## src/rtl/wb_stage_buffered_pkg.sv

```systemverilog
// Shared definitions for the buffered write-back stage: opcodes, load
// size/sign encodings and the decoded write-back entry.
package wb_pkg;

    localparam int WB_MAX_XLEN = 64;

    localparam logic [6:0] OPC_OP        = 7'b0110011;
    localparam logic [6:0] OPC_OP_IMM    = 7'b0010011;
    localparam logic [6:0] OPC_AUIPC     = 7'b0010111;
    localparam logic [6:0] OPC_LUI       = 7'b0110111;
    localparam logic [6:0] OPC_OP_32     = 7'b0111011;
    localparam logic [6:0] OPC_OP_IMM_32 = 7'b0011011;
    localparam logic [6:0] OPC_LOAD      = 7'b0000011;
    localparam logic [6:0] OPC_STORE     = 7'b0100011;
    localparam logic [6:0] OPC_BRANCH    = 7'b1100011;
    localparam logic [6:0] OPC_JAL       = 7'b1101111;
    localparam logic [6:0] OPC_JALR      = 7'b1100111;
    localparam logic [6:0] OPC_MISC_MEM  = 7'b0001111;
    localparam logic [6:0] OPC_SYSTEM    = 7'b1110011;

    localparam logic [2:0] F3_LB  = 3'b000;
    localparam logic [2:0] F3_LH  = 3'b001;
    localparam logic [2:0] F3_LW  = 3'b010;
    localparam logic [2:0] F3_LD  = 3'b011;
    localparam logic [2:0] F3_LBU = 3'b100;
    localparam logic [2:0] F3_LHU = 3'b101;
    localparam logic [2:0] F3_LWU = 3'b110;

    // Data is held at the widest supported XLEN; narrower builds use the low bits.
    typedef struct packed {
        logic                   we;
        logic [4:0]             rd;
        logic [WB_MAX_XLEN-1:0] data;
    } wb_entry_t;

endpackage

```

## src/rtl/wb_stage_buffered_load_align.sv

```systemverilog
// Load data alignment: shifts the naturally aligned memory word down by the
// byte offset, then sign- or zero-extends according to the load size.
module wb_load_align
    import wb_pkg::*;
#(
    parameter int XLEN = 64
) (
    input  logic [XLEN-1:0]            load_data_i,
    input  logic [$clog2(XLEN/8)-1:0]  offset_i,
    input  logic [2:0]                 funct3_i,
    output logic [XLEN-1:0]            data_o
);

    logic [XLEN-1:0] shifted;
    logic [63:0]     wide;
    logic [63:0]     ext;

    // Extension is done at 64 bits and truncated, so XLEN=32 gets LD/LWU == LW for free.
    always_comb begin
        shifted = load_data_i >> {offset_i, 3'b000};
        wide    = 64'(shifted);
        ext     = {56'd0, wide[7:0]};
        case (funct3_i)
            F3_LB:   ext = {{56{wide[7]}}, wide[7:0]};
            F3_LH:   ext = {{48{wide[15]}}, wide[15:0]};
            F3_LW:   ext = {{32{wide[31]}}, wide[31:0]};
            F3_LD:   ext = wide;
            F3_LBU:  ext = {56'd0, wide[7:0]};
            F3_LHU:  ext = {48'd0, wide[15:0]};
            F3_LWU:  ext = {32'd0, wide[31:0]};
            default: ext = {56'd0, wide[7:0]};
        endcase
        data_o = ext[XLEN-1:0];
    end

endmodule

```

## src/rtl/wb_stage_buffered.sv

```systemverilog
// Buffered write-back stage: decodes retired instructions into register-file
// writes, queues them in a small FIFO behind an output register, and tracks
// pending destinations and the number of retired instructions.
module wb_stage_buffered
    import wb_pkg::*;
#(
    parameter int XLEN  = 64,
    parameter int DEPTH = 2,
    parameter int CNT_W = 64
) (
    input  logic              clk,
    input  logic              reset,
    input  logic              in_valid,
    output logic              in_ready,
    input  logic [6:0]        in_opcode,
    input  logic [2:0]        in_funct3,
    input  logic [4:0]        in_rd,
    input  logic [XLEN-1:0]   in_pc,
    input  logic [XLEN-1:0]   in_alu_result,
    input  logic [XLEN-1:0]   in_load_data,
    output logic              rf_we,
    output logic [4:0]        rf_waddr,
    output logic [XLEN-1:0]   rf_wdata,
    input  logic              rf_ready,
    output logic [31:0]       pending_rd_mask,
    output logic [CNT_W-1:0]  retire_count
);

    localparam int PTR_W = (DEPTH > 1) ? $clog2(DEPTH) : 1;
    localparam int OCC_W = $clog2(DEPTH + 1);
    localparam int OFF_W = $clog2(XLEN / 8);

    wb_entry_t              fifoMem [DEPTH];
    logic [DEPTH-1:0]       slotValid_q;
    logic [PTR_W-1:0]       rdPtr_q;
    logic [PTR_W-1:0]       wrPtr_q;
    logic [OCC_W-1:0]       occ_q;
    logic [OCC_W-1:0]       occ_d;
    logic                   inReady_q;
    logic                   outValid_q;
    wb_entry_t              outEntry_q;
    logic [CNT_W-1:0]       retire_q;

    wb_entry_t              decoded;
    logic [XLEN-1:0]        loadAligned;
    logic                   accept;
    logic                   outFire;
    logic                   outLoad;
    logic                   pop;
    logic                   push;
    logic                   bypass;

    function automatic logic [PTR_W-1:0] ptrInc(input logic [PTR_W-1:0] p);
        return (p == PTR_W'(DEPTH - 1)) ? '0 : p + 1'b1;
    endfunction

    wb_load_align #(.XLEN(XLEN)) loadAlign (
        .load_data_i (in_load_data),
        .offset_i    (in_alu_result[OFF_W-1:0]),
        .funct3_i    (in_funct3),
        .data_o      (loadAligned)
    );

    // Decode the incoming instruction into a write-back entry; x0 never gets written.
    always_comb begin
        decoded      = '0;
        decoded.rd   = in_rd;
        decoded.we   = 1'b1;
        decoded.data = 64'(in_alu_result);
        case (in_opcode)
            OPC_OP, OPC_OP_IMM, OPC_AUIPC, OPC_LUI:
                decoded.data = 64'(in_alu_result);
            OPC_OP_32, OPC_OP_IMM_32:
                decoded.data = {{32{in_alu_result[31]}}, in_alu_result[31:0]};
            OPC_LOAD:
                decoded.data = 64'(loadAligned);
            OPC_JAL, OPC_JALR:
                decoded.data = 64'(in_pc + XLEN'(4));
            OPC_STORE, OPC_BRANCH, OPC_MISC_MEM, OPC_SYSTEM:
                decoded.we = 1'b0;
            default:
                decoded.we = 1'b0;
        endcase
        if (in_rd == 5'd0) begin
            decoded.we = 1'b0;
        end
    end

    // Handshake and queue movement; entries without a write leave without waiting on rf_ready.
    always_comb begin
        accept  = in_valid & inReady_q;
        outFire = outValid_q & (rf_ready | ~outEntry_q.we);
        outLoad = ~outValid_q | outFire;
        pop     = outLoad & (occ_q != '0);
        bypass  = accept & outLoad & (occ_q == '0);
        push    = accept & ~bypass;
        occ_d   = occ_q;
        if (push && !pop) begin
            occ_d = occ_q + 1'b1;
        end else if (!push && pop) begin
            occ_d = occ_q - 1'b1;
        end
    end

    // Control state: pointers, occupancy, registered ready, output register and retire counter.
    always_ff @(posedge clk) begin
        if (reset) begin
            slotValid_q <= '0;
            rdPtr_q     <= '0;
            wrPtr_q     <= '0;
            occ_q       <= '0;
            inReady_q   <= 1'b0;
            outValid_q  <= 1'b0;
            outEntry_q  <= '0;
            retire_q    <= '0;
        end else begin
            occ_q     <= occ_d;
            inReady_q <= (occ_d < OCC_W'(DEPTH));
            if (push) begin
                slotValid_q[wrPtr_q] <= 1'b1;
                wrPtr_q              <= ptrInc(wrPtr_q);
            end
            if (pop) begin
                slotValid_q[rdPtr_q] <= 1'b0;
                rdPtr_q              <= ptrInc(rdPtr_q);
            end
            if (outLoad) begin
                if (pop) begin
                    outEntry_q <= fifoMem[rdPtr_q];
                    outValid_q <= 1'b1;
                end else if (bypass) begin
                    outEntry_q <= decoded;
                    outValid_q <= 1'b1;
                end else begin
                    outValid_q <= 1'b0;
                end
            end
            retire_q <= retire_q + CNT_W'(outFire);
        end
    end

    // FIFO storage needs no reset because slot validity is tracked separately.
    always_ff @(posedge clk) begin
        if (push) begin
            fifoMem[wrPtr_q] <= decoded;
        end
    end

    // Pending destinations from registered state only, so it never depends on this cycle's inputs.
    always_comb begin
        pending_rd_mask = '0;
        for (int i = 0; i < DEPTH; i++) begin
            if (slotValid_q[i] && fifoMem[i].we) begin
                pending_rd_mask[fifoMem[i].rd] = 1'b1;
            end
        end
        if (outValid_q && outEntry_q.we) begin
            pending_rd_mask[outEntry_q.rd] = 1'b1;
        end
        pending_rd_mask[0] = 1'b0;
    end

    assign in_ready     = inReady_q;
    assign rf_we        = outValid_q & outEntry_q.we;
    assign rf_waddr     = outEntry_q.rd;
    assign rf_wdata     = outEntry_q.data[XLEN-1:0];
    assign retire_count = retire_q;

endmodule
```

## config.mk

```make
export PLATFORM = ihp-sg13g2
export DESIGN_NAME = wb_stage_buffered
export DESIGN_NICKNAME = d
export VERILOG_FILES = /design/src/rtl/wb_stage_buffered_pkg.sv /design/src/rtl/wb_stage_buffered_load_align.sv /design/src/rtl/wb_stage_buffered.sv
export SDC_FILE = /design/constraint.sdc
export NUM_CORES = 1
export LEC_CHECK = 0
export BUFFER_PORTS_ARGS = -buffer_cell sg13g2_buf_2
export CORE_ASPECT_RATIO = 0.9
export CORE_MARGIN = 20
export CORE_UTILIZATION = 63
export CTS_CLUSTER_DIAMETER = 30
export DETAILED_ROUTE_END_ITERATION = 8
export PLACE_DENSITY = 0.89
export SYNTH_ARGS = -nofsm -noshare
export SYNTH_HDL_FRONTEND = slang
export SYNTH_HIERARCHICAL = 1
export SYNTH_SLANG_ARGS = --single-unit
```

## constraint.sdc

```tcl
create_clock -name clk -period 4.7 [get_ports clk]
set_clock_uncertainty 0.15 [all_clocks]
set_input_delay 0.235 -clock clk [delete_from_list [all_inputs] [get_ports clk]]
set_output_delay 0.235 -clock clk [all_outputs]
set_load 0.03 [all_outputs]
```

* Yosys cells after proc, flatten, opt, wreduce, memory -nomap -nowiden
Memory sizes are Yosys's and may differ from the RTL's. A register that Yosys moved wholly into a read port is not among the register bits. Cells that the tools add are included.
Cells by class: add/subtract/negate cells 6, magnitude comparators 11, equality and inequality tests 14, shifts and indexed selects 1, mux-type cells 32, bitwise logic cells 17, reductions and logical operators 21
Operators by type and width (number):
- $pmux 64 s6 | 1
- $pmux 64 s3 | 1
- $mux 70 | 2
- $mux 32 | 3
- $add 64x1->64 | 1
- $add 64x3->64 const B | 1
- $or 32x32->32 | 2
- $shr 64x6->64 | 1
- $eq 7x5->1 const B | 3
- $eq 7x6->1 const B | 3
- $lt 5x6->1 const B | 3
- $demux 1 s5 | 3
- $ge 5x1->1 const B | 3
- $mux 1 | 15
- $eq 7x7->1 const B | 2
- $logic_and 1x1->1 | 10
- $mux 2 | 5
- $reduce_or 9->1 | 1
- $and 1x1->1 | 7
- $eq 7x2->1 const B | 1
- $eq 3x2->1 const B | 2
- $eq 3x3->1 const B | 2
- $logic_not 5->1 | 1
- $lt 1x2->1 const B | 2
- other kinds (18) | 27
Word-level totals: bits in registers 142, memory bits (writable) 140, input bits 211, output and inout bits 167, word-level logic and storage cells 113, memories kept 1
Memory list:
- fifoMem | words 2, bits a word 70, rd ports 3, clocked after Yosys merged registers in 1, wr ports 1, RTL line wb_stage_buffered.sv:33 | wb_entry_t fifoMem [DEPTH];

* Longest topological paths before layout
Gate-level depths: netlist (run 1).
depth in word-level cells 13, depth in mapped cells 14, depth with buffers taken out 9

* By module
The synthesis (run 1) kept the hierarchy.
Modules (own cells, without submodules):
- wb_stage_buffered | times used 1, cells each 1981, area an instance 32352.1 µm², seq. area each 13863.8 µm²
- wb_load_align | times used 1, cells each 276, area an instance 3876.5 µm², seq. area each 0.0 µm²

* Worst setup path after synthesis (run 1)
No wires, ideal clock.
path type input to register, start in in_alu_result[0], end mem fifoMem[1][44] (netlist name), setup time 0.123 ns, arrival 1.582 ns, data required time 4.427 ns, path slack 2.845 ns, stages 12, path buffers 5, cell sequence buf_8 > buf_16 > mux2_1 > mux4_1 > a22oi_1 > buf_4 > buf_16 > buf_16 > nand3_1 > a221oi_1 > nand4_1 > mux2_1
On the way: longest elaborated chain between the ends 3
Ends and longest elaborated chain:
- start: declaration | RTL line wb_stage_buffered.sv:19 | input logic [XLEN-1:0] in_alu_result,
- $shr 64x6->64 | RTL line wb_stage_buffered_load_align.sv:20 | shifted = load_data_i >> {offset_i, 3'b000};
- $pmux 64 s6 | RTL line wb_stage_buffered_load_align.sv:23 | case (funct3_i)
- via loadAligned[44] | RTL line wb_stage_buffered.sv:45 | logic [XLEN-1:0] loadAligned;
- $pmux 64 s3 | RTL line wb_stage_buffered.sv:70 | case (in_opcode)
- end: declaration | RTL line wb_stage_buffered.sv:33
The timed path passes the listed nets, and every way through them passes these cells.

* Worst setup path after layout (run 1)
start in in_alu_result[0], end reg outEntry_q (netlist bit rf_wdata[12])
On the way: longest elaborated chain between the ends 5
Ends and longest elaborated chain:
- $shr 64x6->64 | RTL line wb_stage_buffered_load_align.sv:20
- $pmux 64 s6 | RTL line wb_stage_buffered_load_align.sv:23
- via loadAligned[12] | RTL line wb_stage_buffered.sv:45
- $pmux 64 s3 | RTL line wb_stage_buffered.sv:70
- $mux 70 | RTL line wb_stage_buffered.sv:131 | end else if (bypass) begin
- $mux 70 | RTL line wb_stage_buffered.sv:128 | if (pop) begin
- end signal: assignment | RTL line wb_stage_buffered.sv:129 | outEntry_q <= fifoMem[rdPtr_q];
- end signal: assignment | RTL line wb_stage_buffered.sv:132 | outEntry_q <= decoded;
- end: declaration | RTL line wb_stage_buffered.sv:41 | wb_entry_t outEntry_q;
The timed path passes the listed nets, and every way through them passes these cells. The select of a mux whose other input is x is not followed. A chain may end at the register's enable or synchronous reset.

==> metrics.yaml, run 1 <==
pwr:
  p_total_mw: 8.24
  max-vdd-ir-drop_uv: 3190
  p_leak_nw: 1120
  power.density_mw_per_mm2: 185
layout:
  fillers: 2076
  syn2layout_area_growth_pct: 23.0
  n_antenna_cell: 0
  final_nets: 3062
  fin_area_mm2: 0.0446
  drive_above_1_share_pct: 18.6
worst_setup_path:
  cp.arrival_ns: 2.79
  worstPathRequired_ns: 4.83
  cp-start-kind: "primary input"
  cp.buffers_inverters: 6
  cpPeakStageDelay_ns: 0.34
  timing.critical_path.depth: 14
  cp-end-kind: "flop"
  crit_type: "in2reg"
  path_delay_family: "buffers and inverters"
  reg2reg_depth: 8
  worst-path-max-fanout: 8
  cpMostUsedCell: "buf_1"
  crit_chain: "buf_2, buf_1, buf_1, buf_1, buf_1, buf_1, mux4_1, nand2_1, o21ai_1, a21o_1, and2_1, a221oi_1, o21ai_1, nor2b_1"
  crit_path_top_delay_cell: "buf_1"
synthesis:
  yosys_warnings: 4
  synth_seq_area_share_pct: 38.3
  synthTopCellsByCount: "283 x dfrbpq_1, 261 x mux2_1, 215 x buf_1, 167 x nand2_1, 155 x nor2_1"
  synth_cells: 2257
  synthFlopType: "dfrbpq_1"
  synth_seq_cells: 283
  syn_avg_cell_area_um2: 16.1
  yosysTopAreaCell: "dfrbpq_1"
  synth.top_cell.area_share_pct: 38.3
  yosys.cell_count.top_type: "dfrbpq_1"
  ys_types: 41
  synthesis.area_mm2: 0.0362
  synth.top_cells.by_area: "dfrbpq_1 38%, mux2_1 13%, buf_1 4.3%, a22oi_1 4.0%, nand2_1 3.3%"
timing:
  post-route-period-util_pct: 56.6
  finalHoldViolCount: 0
  drv_fanout: 1
  max_slew_margin_pct: 73.6
  tns_ns: 0
  finalMaxSlewViolations: 0
  rsz0062_at_grt: "false"
  fmax_mhz: 376
  min_period_ns: 2.66
  tightest_slew_ns: 0.661
  setup_violations: 0
place:
  dpl.hpwl_um: 75700
  io_buffers: 376
  place_congestion: 0.603
  dpl_cell_area_mm2: 0.0394
route:
  vias_per_cell: 6.82
  wl_metal3_um: 40400
  drt_iter0_drc: 1894
  ant_nets: 0
  wl_metal4_um: 10600
  wl_metal2_um: 47200
  first_pass_iters: 5
  drc_errors: 0
  routedWlPerCell_um: 33.9
  vias: 19800
  wl_um: 98700
grt:
  grt_pass1_wl_um: 145000
  grt_antenna_before_repair: 0
  grt_pass1_vias: 19000
  overflow: 0
  grt_max_degree: 17
  track_usage_pct: 15.9
status:
  violations: "max-fanout violations"
  status: "finished with violations"
floorplanning:
  die_width_um: 293
  die_area_mm2: 0.0783
  fp-row-count: 59
  fp.dieH_um: 268
  n_tap_cell: 0
  ioPinCount: 378
  start_util_pct: 64.3
  core_area_mm2: 0.0563
cts:
  cts_sinks: 283
  cts_max_level: 4
  clk_latency_ns: 0.40
  postCtsSetupRepairBufs: 0
  cts_tree: "done"
  cts_buffer_depth: 3
  cts-root-buf: "buf_8"
  path_clk_slew_ns: 0.02
  numCtsBuffers: 93
job:
  drv_cap: 0
worst_hold_path:
  hold_path.class: "in2reg"
  hold_depth: 4
## final timing paths
path / startpoint / endpoint / slack, ns
hold reg to reg: fifoMem[1][13]$_DFFE_PP_ / fifoMem[1][13]$_DFFE_PP_ / 0.14
hold / removal: in_alu_result[28] / fifoMem[0][28]$_DFFE_PP_ / 0.04
setup / recovery: in_alu_result[0] / rf_wdata[12]$_SDFFE_PP0P_ / 2.04
setup reg to reg: outValid_q$_SDFFE_PP0P_ / fifoMem[1][30]$_DFFE_PP_ / 2.23
## layer usage
layer / track usage [%] / share of wire [%]
Metal5: 0.0571 / 0.38
Metal4: 2.28 / 11
Metal3: 23.4 / 41
Metal2: 39.8 / 48
## registers in the layout, summed over array words and instances (netlist names), named ones only
register / cells
outValid_q: 1
retire_count: 64
rf_wdata: 64
in_ready: 1
rdPtr_q: 1
outEntry_q: 1
wrPtr_q: 1
occ_q: 2
slotValid_q: 2
fifoMem: 140
rf_waddr: 5
## cell families (layout without fill, tap and decap cells)
group                     after synthesis  count (layout)  share of synthesized area, %
and+or+nand+nor                       773             773                          19.7
buffers and inverters                 421             789                          11.1
AOI/OAI and AO/OA                     414             414                          12.2
muxes                                 286             286                          15.6
DFF                                   283             283                          38.3
xor gates and xnor gates               78              78                          3.13
other                                   2             284                        0.0401
## layout by cell type, fill, tap and decap left out, drive strengths merged, types with 33 or more instances in the layout
| cell | Yosys | layout |
|---|---|---|
| a21o | 55 | 55 |
| mux2 | 264 | 264 |
| xnor2 | 50 | 50 |
| dfrbpq | 283 | 283 |
| a21oi | 62 | 62 |
| and2 | 42 | 42 |
| o21ai | 120 | 120 |
| nor2b | 49 | 49 |
| a221oi | 44 | 44 |
| nand3 | 115 | 115 |
| nand4 | 73 | 73 |
| tiehi | 1 | 283 |
| buf | 357 | 675 |
| inv | 64 | 103 |
| a22oi | 133 | 133 |
| nor2 | 156 | 156 |
| nand2 | 168 | 168 |
| nor3 | 33 | 33 |
## per-stage QoR
step / instances / hold WS [ns] / utilization [%] / setup WS (ns)
floorplan: 2539 / 0.113 / - / 2.84
global placement: 2745 / 0.122 / 69.9 / 1.83
detailed placement: 2745 / 0.128 / 69.9 / 1.74
CTS: 2907 / 0.000720 / 79.1 / 2.17
global route: 2907 / 0.0138 / 79.1 / 1.94
finish: 2907 / 0.0412 / 79.1 / 2.04
## worst min-delay path, cell delays in order
cell and delay (ns):
buf_2 0.06, a22oi_1 0.06, o21ai_1 0.08, mux2_1 0.10
## report_power, final
group          internal (mW)  total (mW)  switching (mW)
Sequential              3.31        3.33          0.0177
Combinational          0.198       0.517           0.318
Clock                   3.24        4.40            1.15
Total                   6.75        8.24            1.49
## repair_timing
| action | 4_1_cts | 5_1_grt |
|---|---|---|
| hold endpoints to repair | 24 | 0 |
| hold buffers | 11 | 0 |
| gates resized for setup | 0 | 0 |
## final cells by class
type                       count  area [um^2]  share of cell area [%]
clock buffer                 112         4730                    10.6
timing repair buffer         574         4950                    11.1
tie                          284         2060                    4.63
sequential                   283        13900                    31.1
multi-input combinational   1551        18300                    41.1
inverter                      64          348                   0.782
clock inverter                39          281                   0.631
(Power assumes the default switching activity.)
==> run 2, diff against run 1 <==
Settings changed: CORE_UTILIZATION 63 to 58, PLACE_DENSITY 0.89 to 0.83.
Clock period 4.7 ns to 2.55 ns, I/O delays scaled along.
==> metrics.yaml, run 2 (synthesis gave the netlist of run 1 again) <==
floorplanning:
  die_width_um: 303  # +3.6%
  fp.dieH_um: 277  # +3.6%
  start_util_pct: 58.8  # -5.6 points
  ioPinCount: 378  # unchanged
  core_area_mm2: 0.0616  # +9.5%
  die_area_mm2: 0.0841  # +7.4%
  n_tap_cell: 0  # unchanged
  fp-row-count: 62  # +5.1%
pwr:
  pwr-share-clk_pct: 56.1  # +2.7 points
  p_leak_nw: 1340  # +19%
  p_sw_mw: 2.90  # +95%
  p_int_mw: 13.4  # +99%
  max-vdd-ir-drop_uv: 9710  # +200%
  power.density_mw_per_mm2: 349  # +89%
  share_comb_of_total_power_pct: 6.4  # about the same
  switching_share_pct: 17.7  # -0.33 points
  pwr-share-seq_pct: 37.5  # -2.9 points
cts:
  path_clk_slew_ns: 0.02  # about the same
  postCtsSetupRepairBufs: 0  # unchanged
  cts_sinks: 283  # unchanged
  cts_max_level: 4  # unchanged
  cts_buffer_depth: 3  # unchanged
  clk_latency_ns: 0.41  # about the same
  numCtsBuffers: 99  # +6.5%
  cts_tree: "done"
  cts-root-buf: "buf_8"
layout:
  final_common_cell: "buf_2"
  largest_reg_flops: 140  # unchanged
  syn2layout_area_growth_pct: 29.2
  fillers: 2474  # +19%
  n_antenna_cell: 0  # unchanged
  fin_util_pct: 76.0  # -3.2 points
  final_cell_mix: "391 x buf_2, 283 x dfrbpq_1, 283 x tiehi, 261 x mux2_1, 191 x buf_1"
  largest_register: "fifoMem"
  drive_above_1_share_pct: 18.8  # +0.23 points
  final_nets: 3171  # +3.6%
route:
  drc_errors: 0  # unchanged
  ant_nets: 0  # unchanged
  vias: 20000  # +1.0%
  first_pass_iters: 5  # unchanged
  routedWlPerCell_um: 33.2  # -2.1%
  vias_per_cell: 6.62  # -2.9%
  wl_um: 101000  # +1.9%
  drt_iter0_drc: 1894  # unchanged
timing:
  setup_violations: 0  # unchanged
  post-route-period-util_pct: 98.4
  tightest_slew_ns: 0.640  # -0.0208 ns
  drv_fanout: 1  # unchanged
  fmax_mhz: 399
  finalHoldViolCount: 0  # unchanged
  tns_ns: 0  # unchanged
  max_slew_margin_pct: 74.5  # +0.83 points
  rsz0062_at_grt: "false"
  min_period_ns: 2.51
  finalMaxSlewViolations: 0  # unchanged
status:
  violations: "max-fanout violations"
  status: "finished with violations"
worst_setup_path:
  worst-path-max-fanout: 8  # unchanged
  timing.critical_path.to: "rf_wdata[62]$_SDFFE_PP0P_"
  r2r_start: "outEntry_q[69]$_SDFFE_PP0P_"
  cp.arrival_ns: 2.65  # -0.14 ns
  crit_type: "in2reg"
  reg2reg_depth: 9  # +1
  startpoint: "in_pc[23]"
  worstPathRequired_ns: 2.69  # -2.14 ns
  cp-end-kind: "flop"
  rrSetupSlack_ns: 0.24  # -1.99 ns
  r2r_end: "rf_wdata[53]$_SDFFE_PP0P_"
  cp-start-kind: "primary input"
grt:
  grt_antenna_before_repair: 0  # unchanged
  grt_pass1_wl_um: 146000  # +0.49%
  grt_pass1_vias: 19000  # +0.12%
  grt_max_degree: 17  # unchanged
  track_usage_pct: 15.0  # -0.95 points
  overflow: 0  # unchanged
worst_hold_path:
  hold_depth: 4  # unchanged
  hold_path.class: "in2reg"
job:
  drv_cap: 0  # unchanged
place:
  place_congestion: 0.629  # +4.3%
  io_buffers: 376  # unchanged
  dpl.hpwl_um: 76500  # +1.1%
-- run 2: changes by cell type in the layout (fill, tap and decap cells not counted) --
cell / previous run / this run
buf_1: 187 / 191
inv_1: 79 / 81
inv_2: 17 / 16
inv_4: 7 / 5
buf_2: 376 / 391
buf_8: 16 / 17
buf_16: 96 / 112
dlygate4sd3_1: 11 / 95
-- run 2: worst min-delay path by stage --
stage	start	endpoint
2_1_floorplan	in_rd[1]	fifoMem[0][65]$_DFFE_PP_
3_3_place_gp	fifoMem[1][13]$_DFFE_PP_	fifoMem[1][13]$_DFFE_PP_
3_5_place_dp	fifoMem[1][7]$_DFFE_PP_	fifoMem[1][7]$_DFFE_PP_
4_1_cts	in_pc[56]	fifoMem[1][56]$_DFFE_PP_
5_1_grt	in_pc[20]	fifoMem[1][20]$_DFFE_PP_
6_report	in_alu_result[43]	fifoMem[0][43]$_DFFE_PP_
-- run 2: layer usage --
metal | track usage (%) | wire, um | vias up
Metal2 | 37.3 | 47900 | 9288
Metal4 | 1.90 | 10100 | 49
Metal5 | 0.0608 | 363 | -
Metal1 | - | - | 9344
Metal3 | 22.4 | 42200 | 1351
-- run 2: cell type report --
class	count	area [um^2]	share of cell area, %
Multi-Input combinational cell	1551	18300	39.1
Sequential cell	283	13900	29.6
Timing Repair Buffer	677	6480	13.8
Clock buffer	129	5480	11.7
Tie cell	284	2060	4.40
Inverter	64	350	0.748
Clock inverter	38	261	0.558
-- run 2: power groups by stage --
stage | combinational, mW | clock (mW) | sequential, mW
after floorplan | 0.617 | 0 | 6.16
after CTS | 0.990 | 9.17 | 6.13
final | 1.04 | 9.16 | 6.13
after global routing | 1.11 | 9.41 | 6.13
after detailed placement | 0.893 | 0 | 6.17
after global placement | 0.871 | 0 | 6.17
-- run 2: metrics by stage --
stage          total power [mW]  cell area [um^2]  setup WS [ns]  hold slack (ns)  instances
6_report                   16.3             46800         0.0417           0.0276       3026
5_1_grt                    16.6             46800       0.000819           0.0114       3026
2_1_floorplan              6.77             38300          0.736           0.0731       2539
3_3_place_gp               7.04             39500          0.351            0.122       2764
4_1_cts                    16.3             46600          0.159         0.000164       3015
3_5_place_dp               7.06             39500          0.253            0.128       2764
-- run 2: worst max-delay path, cell delays in order --
cell and delay [ns]:
buf_2 0.08, nand4_1 0.37, or4_1 0.41, buf_1 0.21, nor4_2 0.37, a21o_1 0.21
dlygate4sd3_1 0.38, a21oi_1 0.06, dlygate4sd3_1 0.39, nor2b_1 0.05
-- run 2: repair_timing --
item / 4_1_cts / 5_1_grt
endpoints found under the setup margin: 0 / 5
hold buffers: 84 / 11
endpoints found under the hold margin: 153 / 24
gates resized for setup: 0 / 3
==> run 3, diff against run 2 <==
Settings changed: CTS_CLUSTER_DIAMETER 30 to default, CTS_CLUSTER_SIZE from default to 4, SYNTH_HIERARCHICAL 1 to default.
==> metrics.yaml, run 3 <==
layout:
  syn2layout_area_growth_pct: 26.4
  final_cell_mix: "383 x buf_2, 283 x dfrbpq_1, 283 x tiehi, 233 x mux2_1, 200 x buf_1"
  final_common_cell: "buf_2"
  fillers: 2316  # -6.4%
  largest_register: "fifoMem"
  fin_area_mm2: 0.0441  # -5.8%
  final_nets: 3080  # -2.9%
  drive_above_1_share_pct: 17.6  # -1.3 points
  largest_reg_flops: 140  # unchanged
  fin_cells: 2877  # -4.9%
  n_antenna_cell: 0  # unchanged
route:
  drt_iter0_drc: 1801  # -4.9%
  vias_per_cell: 6.79  # +2.6%
  first_pass_iters: 6  # +1
  routedWlPerCell_um: 34.2  # +3.1%
  drc_errors: 0  # unchanged
  wl_metal4_um: 9230  # -8.4%
  ant_nets: 0  # unchanged
  wl_um: 98500  # -2.0%
  wl_metal3_um: 41300  # -2.0%
  wl_metal2_um: 47600  # -0.65%
  vias: 19500  # -2.4%
timing:
  max_slew_margin_pct: 75.1  # +0.59 points
  finalMaxSlewViolations: 0  # unchanged
  tns_ns: 0  # unchanged
  post-route-period-util_pct: 89.1  # -9.3 points
  drv_fanout: 1  # unchanged
  rsz0062_at_grt: "false"
  tightest_slew_ns: 0.625  # -0.0149 ns
  min_period_ns: 2.27  # -0.237 ns
  fmax_mhz: 440  # +10%
  setup_violations: 0  # unchanged
  finalHoldViolCount: 0  # unchanged
floorplanning:
  core_area_mm2: 0.0586  # -5.0%
  start_util_pct: 59.6  # +0.81 points
  n_tap_cell: 0  # unchanged
  die_area_mm2: 0.0814  # -3.2%
  ioPinCount: 378  # unchanged
  die_width_um: 299  # -1.6%
  fp.dieH_um: 273  # -1.6%
  fp-row-count: 60  # -3.2%
worst_hold_path:
  hold_path.class: "in2reg"
  min_from: "in_pc[46]"
place:
  dpl_cell_area_mm2: 0.0388  # -1.8%
  place_congestion: 0.636  # +1.2%
  io_buffers: 376  # unchanged
  placedCellCount: 2722  # -1.5%
  dpl.hpwl_um: 75900  # -0.78%
worst_setup_path:
  crit_type: "reg2reg"
  cp-end-kind: "flop"
  cp-start-kind: "flop"
  cpMostUsedCell: "buf_1"
  startpoint: "occ_q[0]$_SDFFE_PP0P_"
  r2r_start: "occ_q[0]$_SDFFE_PP0P_"
  cp.arrival_ns: 2.40  # -0.25 ns
  cpPeakStageDelay_ns: 0.38  # -0.03 ns
  worst-path-max-fanout: 8  # unchanged
  worstPathRequired_ns: 2.67  # -0.02 ns
  crit_path_top_delay_cell: "dlygate4sd3_1"
  crit_chain: "or2_1, and2_1, buf_1, buf_1, buf_1, buf_1, a22oi_1, nand4_1, dlygate4sd3_1, and2_1"
synthesis:
  synth_compound_area_share_pct: 13.4  # +1.2 points
  synthTopCellsByCount: "283 x dfrbpq_1, 233 x mux2_1, 221 x buf_1, 156 x nor2_1, 155 x a22oi_1"
  synthesis.area_mm2: 0.0349  # -3.7%
  yosys.area_share.simple_pct: 18.2  # -1.5 points
  synth_cells: 2201  # -2.5%
  yosys.cell_count.top_type: "dfrbpq_1"
  synthFlopType: "dfrbpq_1"
  synthXorXnorAreaFrac_pct: 3.99  # +0.87 points
  synth_seq_area_share_pct: 39.7  # +1.5 points
  ys_types: 40  # -2.4%
  synth.top_cells.by_area: "dfrbpq_1 40%, mux2_1 12%, a22oi_1 4.8%, buf_1 4.6%, o21ai_1 3.7%"
  synth.top_cell.area_share_pct: 39.7  # +1.5 points
  yosysTopAreaCell: "dfrbpq_1"
  syn_avg_cell_area_um2: 15.9  # -1.2%
  synthMuxAreaShare_pct: 14.6  # -0.91 points
  synth_seq_cells: 283  # unchanged
  yosys_warnings: 1  # -3
  synth_comb_area_leader: "simple AND/OR/NAND/NOR gates"
cts:
  cts-root-buf: "buf_8"
  numCtsBuffers: 88  # -11%
  cts_sinks: 283  # unchanged
  cts_max_level: 4  # unchanged
  cts_resized: 0  # unchanged
  cts_buffer_depth: 3  # unchanged
  path_clk_slew_ns: 0.02  # about the same
  clk_latency_ns: 0.41  # about the same
  cts_tree: "done"
grt:
  track_usage_pct: 15.4  # +0.42 points
  grt_antenna_before_repair: 0  # unchanged
  overflow: 0  # unchanged
  grt_pass1_vias: 18900  # -0.91%
  grt_max_degree: 17  # unchanged
  grt_pass1_wl_um: 144000  # -1.1%
status:
  violations: "max-fanout violations"
  status: "finished with violations"
pwr:
  pwr-share-seq_pct: 42.3  # +4.8 points
  pwr-share-clk_pct: 50.9  # -5.2 points
  power.density_mw_per_mm2: 329  # -5.7%
  p_leak_nw: 1280  # -4.1%
  p_sw_mw: 2.53  # -13%
  max-vdd-ir-drop_uv: 6090  # -37%
  p_int_mw: 12.0  # -11%
  switching_share_pct: 17.5  # -0.26 points
  share_comb_of_total_power_pct: 6.8  # +0.4 points
job:
  drv_cap: 0  # unchanged
[run 3: what timing repair did]
action	CTS	global route
setup buffers	0	2
hold buffers	55	0
hold endpoints to repair	139	0
endpoints found under the setup margin	0	1
[run 3: worst paths after layout]
path / end / slack (ns) / cells after the start
hold / removal: rf_wdata[46]$_SDFFE_PP0P_ / 0.03 / 5
setup reg to reg: rf_wdata[57]$_SDFFE_PP0P_ / 0.28 / 10
setup / recovery: rf_wdata[57]$_SDFFE_PP0P_ / 0.28 / 10
hold reg to reg: fifoMem[1][30]$_DFFE_PP_ / 0.13 / 2
[run 3: cells by family after synthesis]
family / count (synthesis)
buf+inv: 408
other cells: 2
flops: 283
xor+xnor: 96
mux: 258
compound gates: 457
simple gates: 697
[run 3: worst max-delay path, delay by kind of cell, from the launching register on]
family,cells,cell delay [ns]
compound gates,1,0.12
flops,1,0.21
buf+inv,5,1.20
simple gates,4,0.46
[run 3: area by class of cell]
type	count	area, um^2	area share, %
multi-input combinational	1508	17500	39.8
clock buffer	97	4380	9.93
clock inverter	1	5.44	0.0123
sequential	283	13900	31.4
timing repair buffer	642	5910	13.4
tie	284	2060	4.67
inverter	62	341	0.773
[run 3: power by group through the flow]
| stage | Clock (mW) | Combinational (mW) | Sequential, mW |
|---|---|---|---|
| 3_3_place_gp | 0 | 0.861 | 6.17 |
| 4_1_cts | 7.39 | 0.945 | 6.13 |
| 5_1_grt | 7.60 | 1.05 | 6.13 |
| 6_report | 7.38 | 0.987 | 6.13 |
| 3_5_place_dp | 0 | 0.881 | 6.17 |
| 2_1_floorplan | 0 | 0.587 | 6.15 |
[run 3: routing by layer]
metal   part of all wire (%)  GRT usage (%)  vias to the layer above
Metal4                   9.4           2.09                       66
Metal1                     -              -                     9009
Metal5                  0.39         0.0504                        -
Metal2                    48           38.5                     9193
Metal3                    42           22.9                     1278
[run 3: metrics by stage]
step / utilization, % / total power, mW / setup slack [ns] / hold WS, ns
floorplan: - / 6.74 / 0.657 / 0.0731
global placement: 66.3 / 7.03 / 0.300 / 0.121
detailed placement: 66.3 / 7.05 / 0.220 / 0.128
CTS: 75.3 / 14.5 / 0.147 / 0.000860
global route: 75.3 / 14.8 / 0.0431 / 0.0367
finish: 75.3 / 14.5 / 0.278 / 0.0324
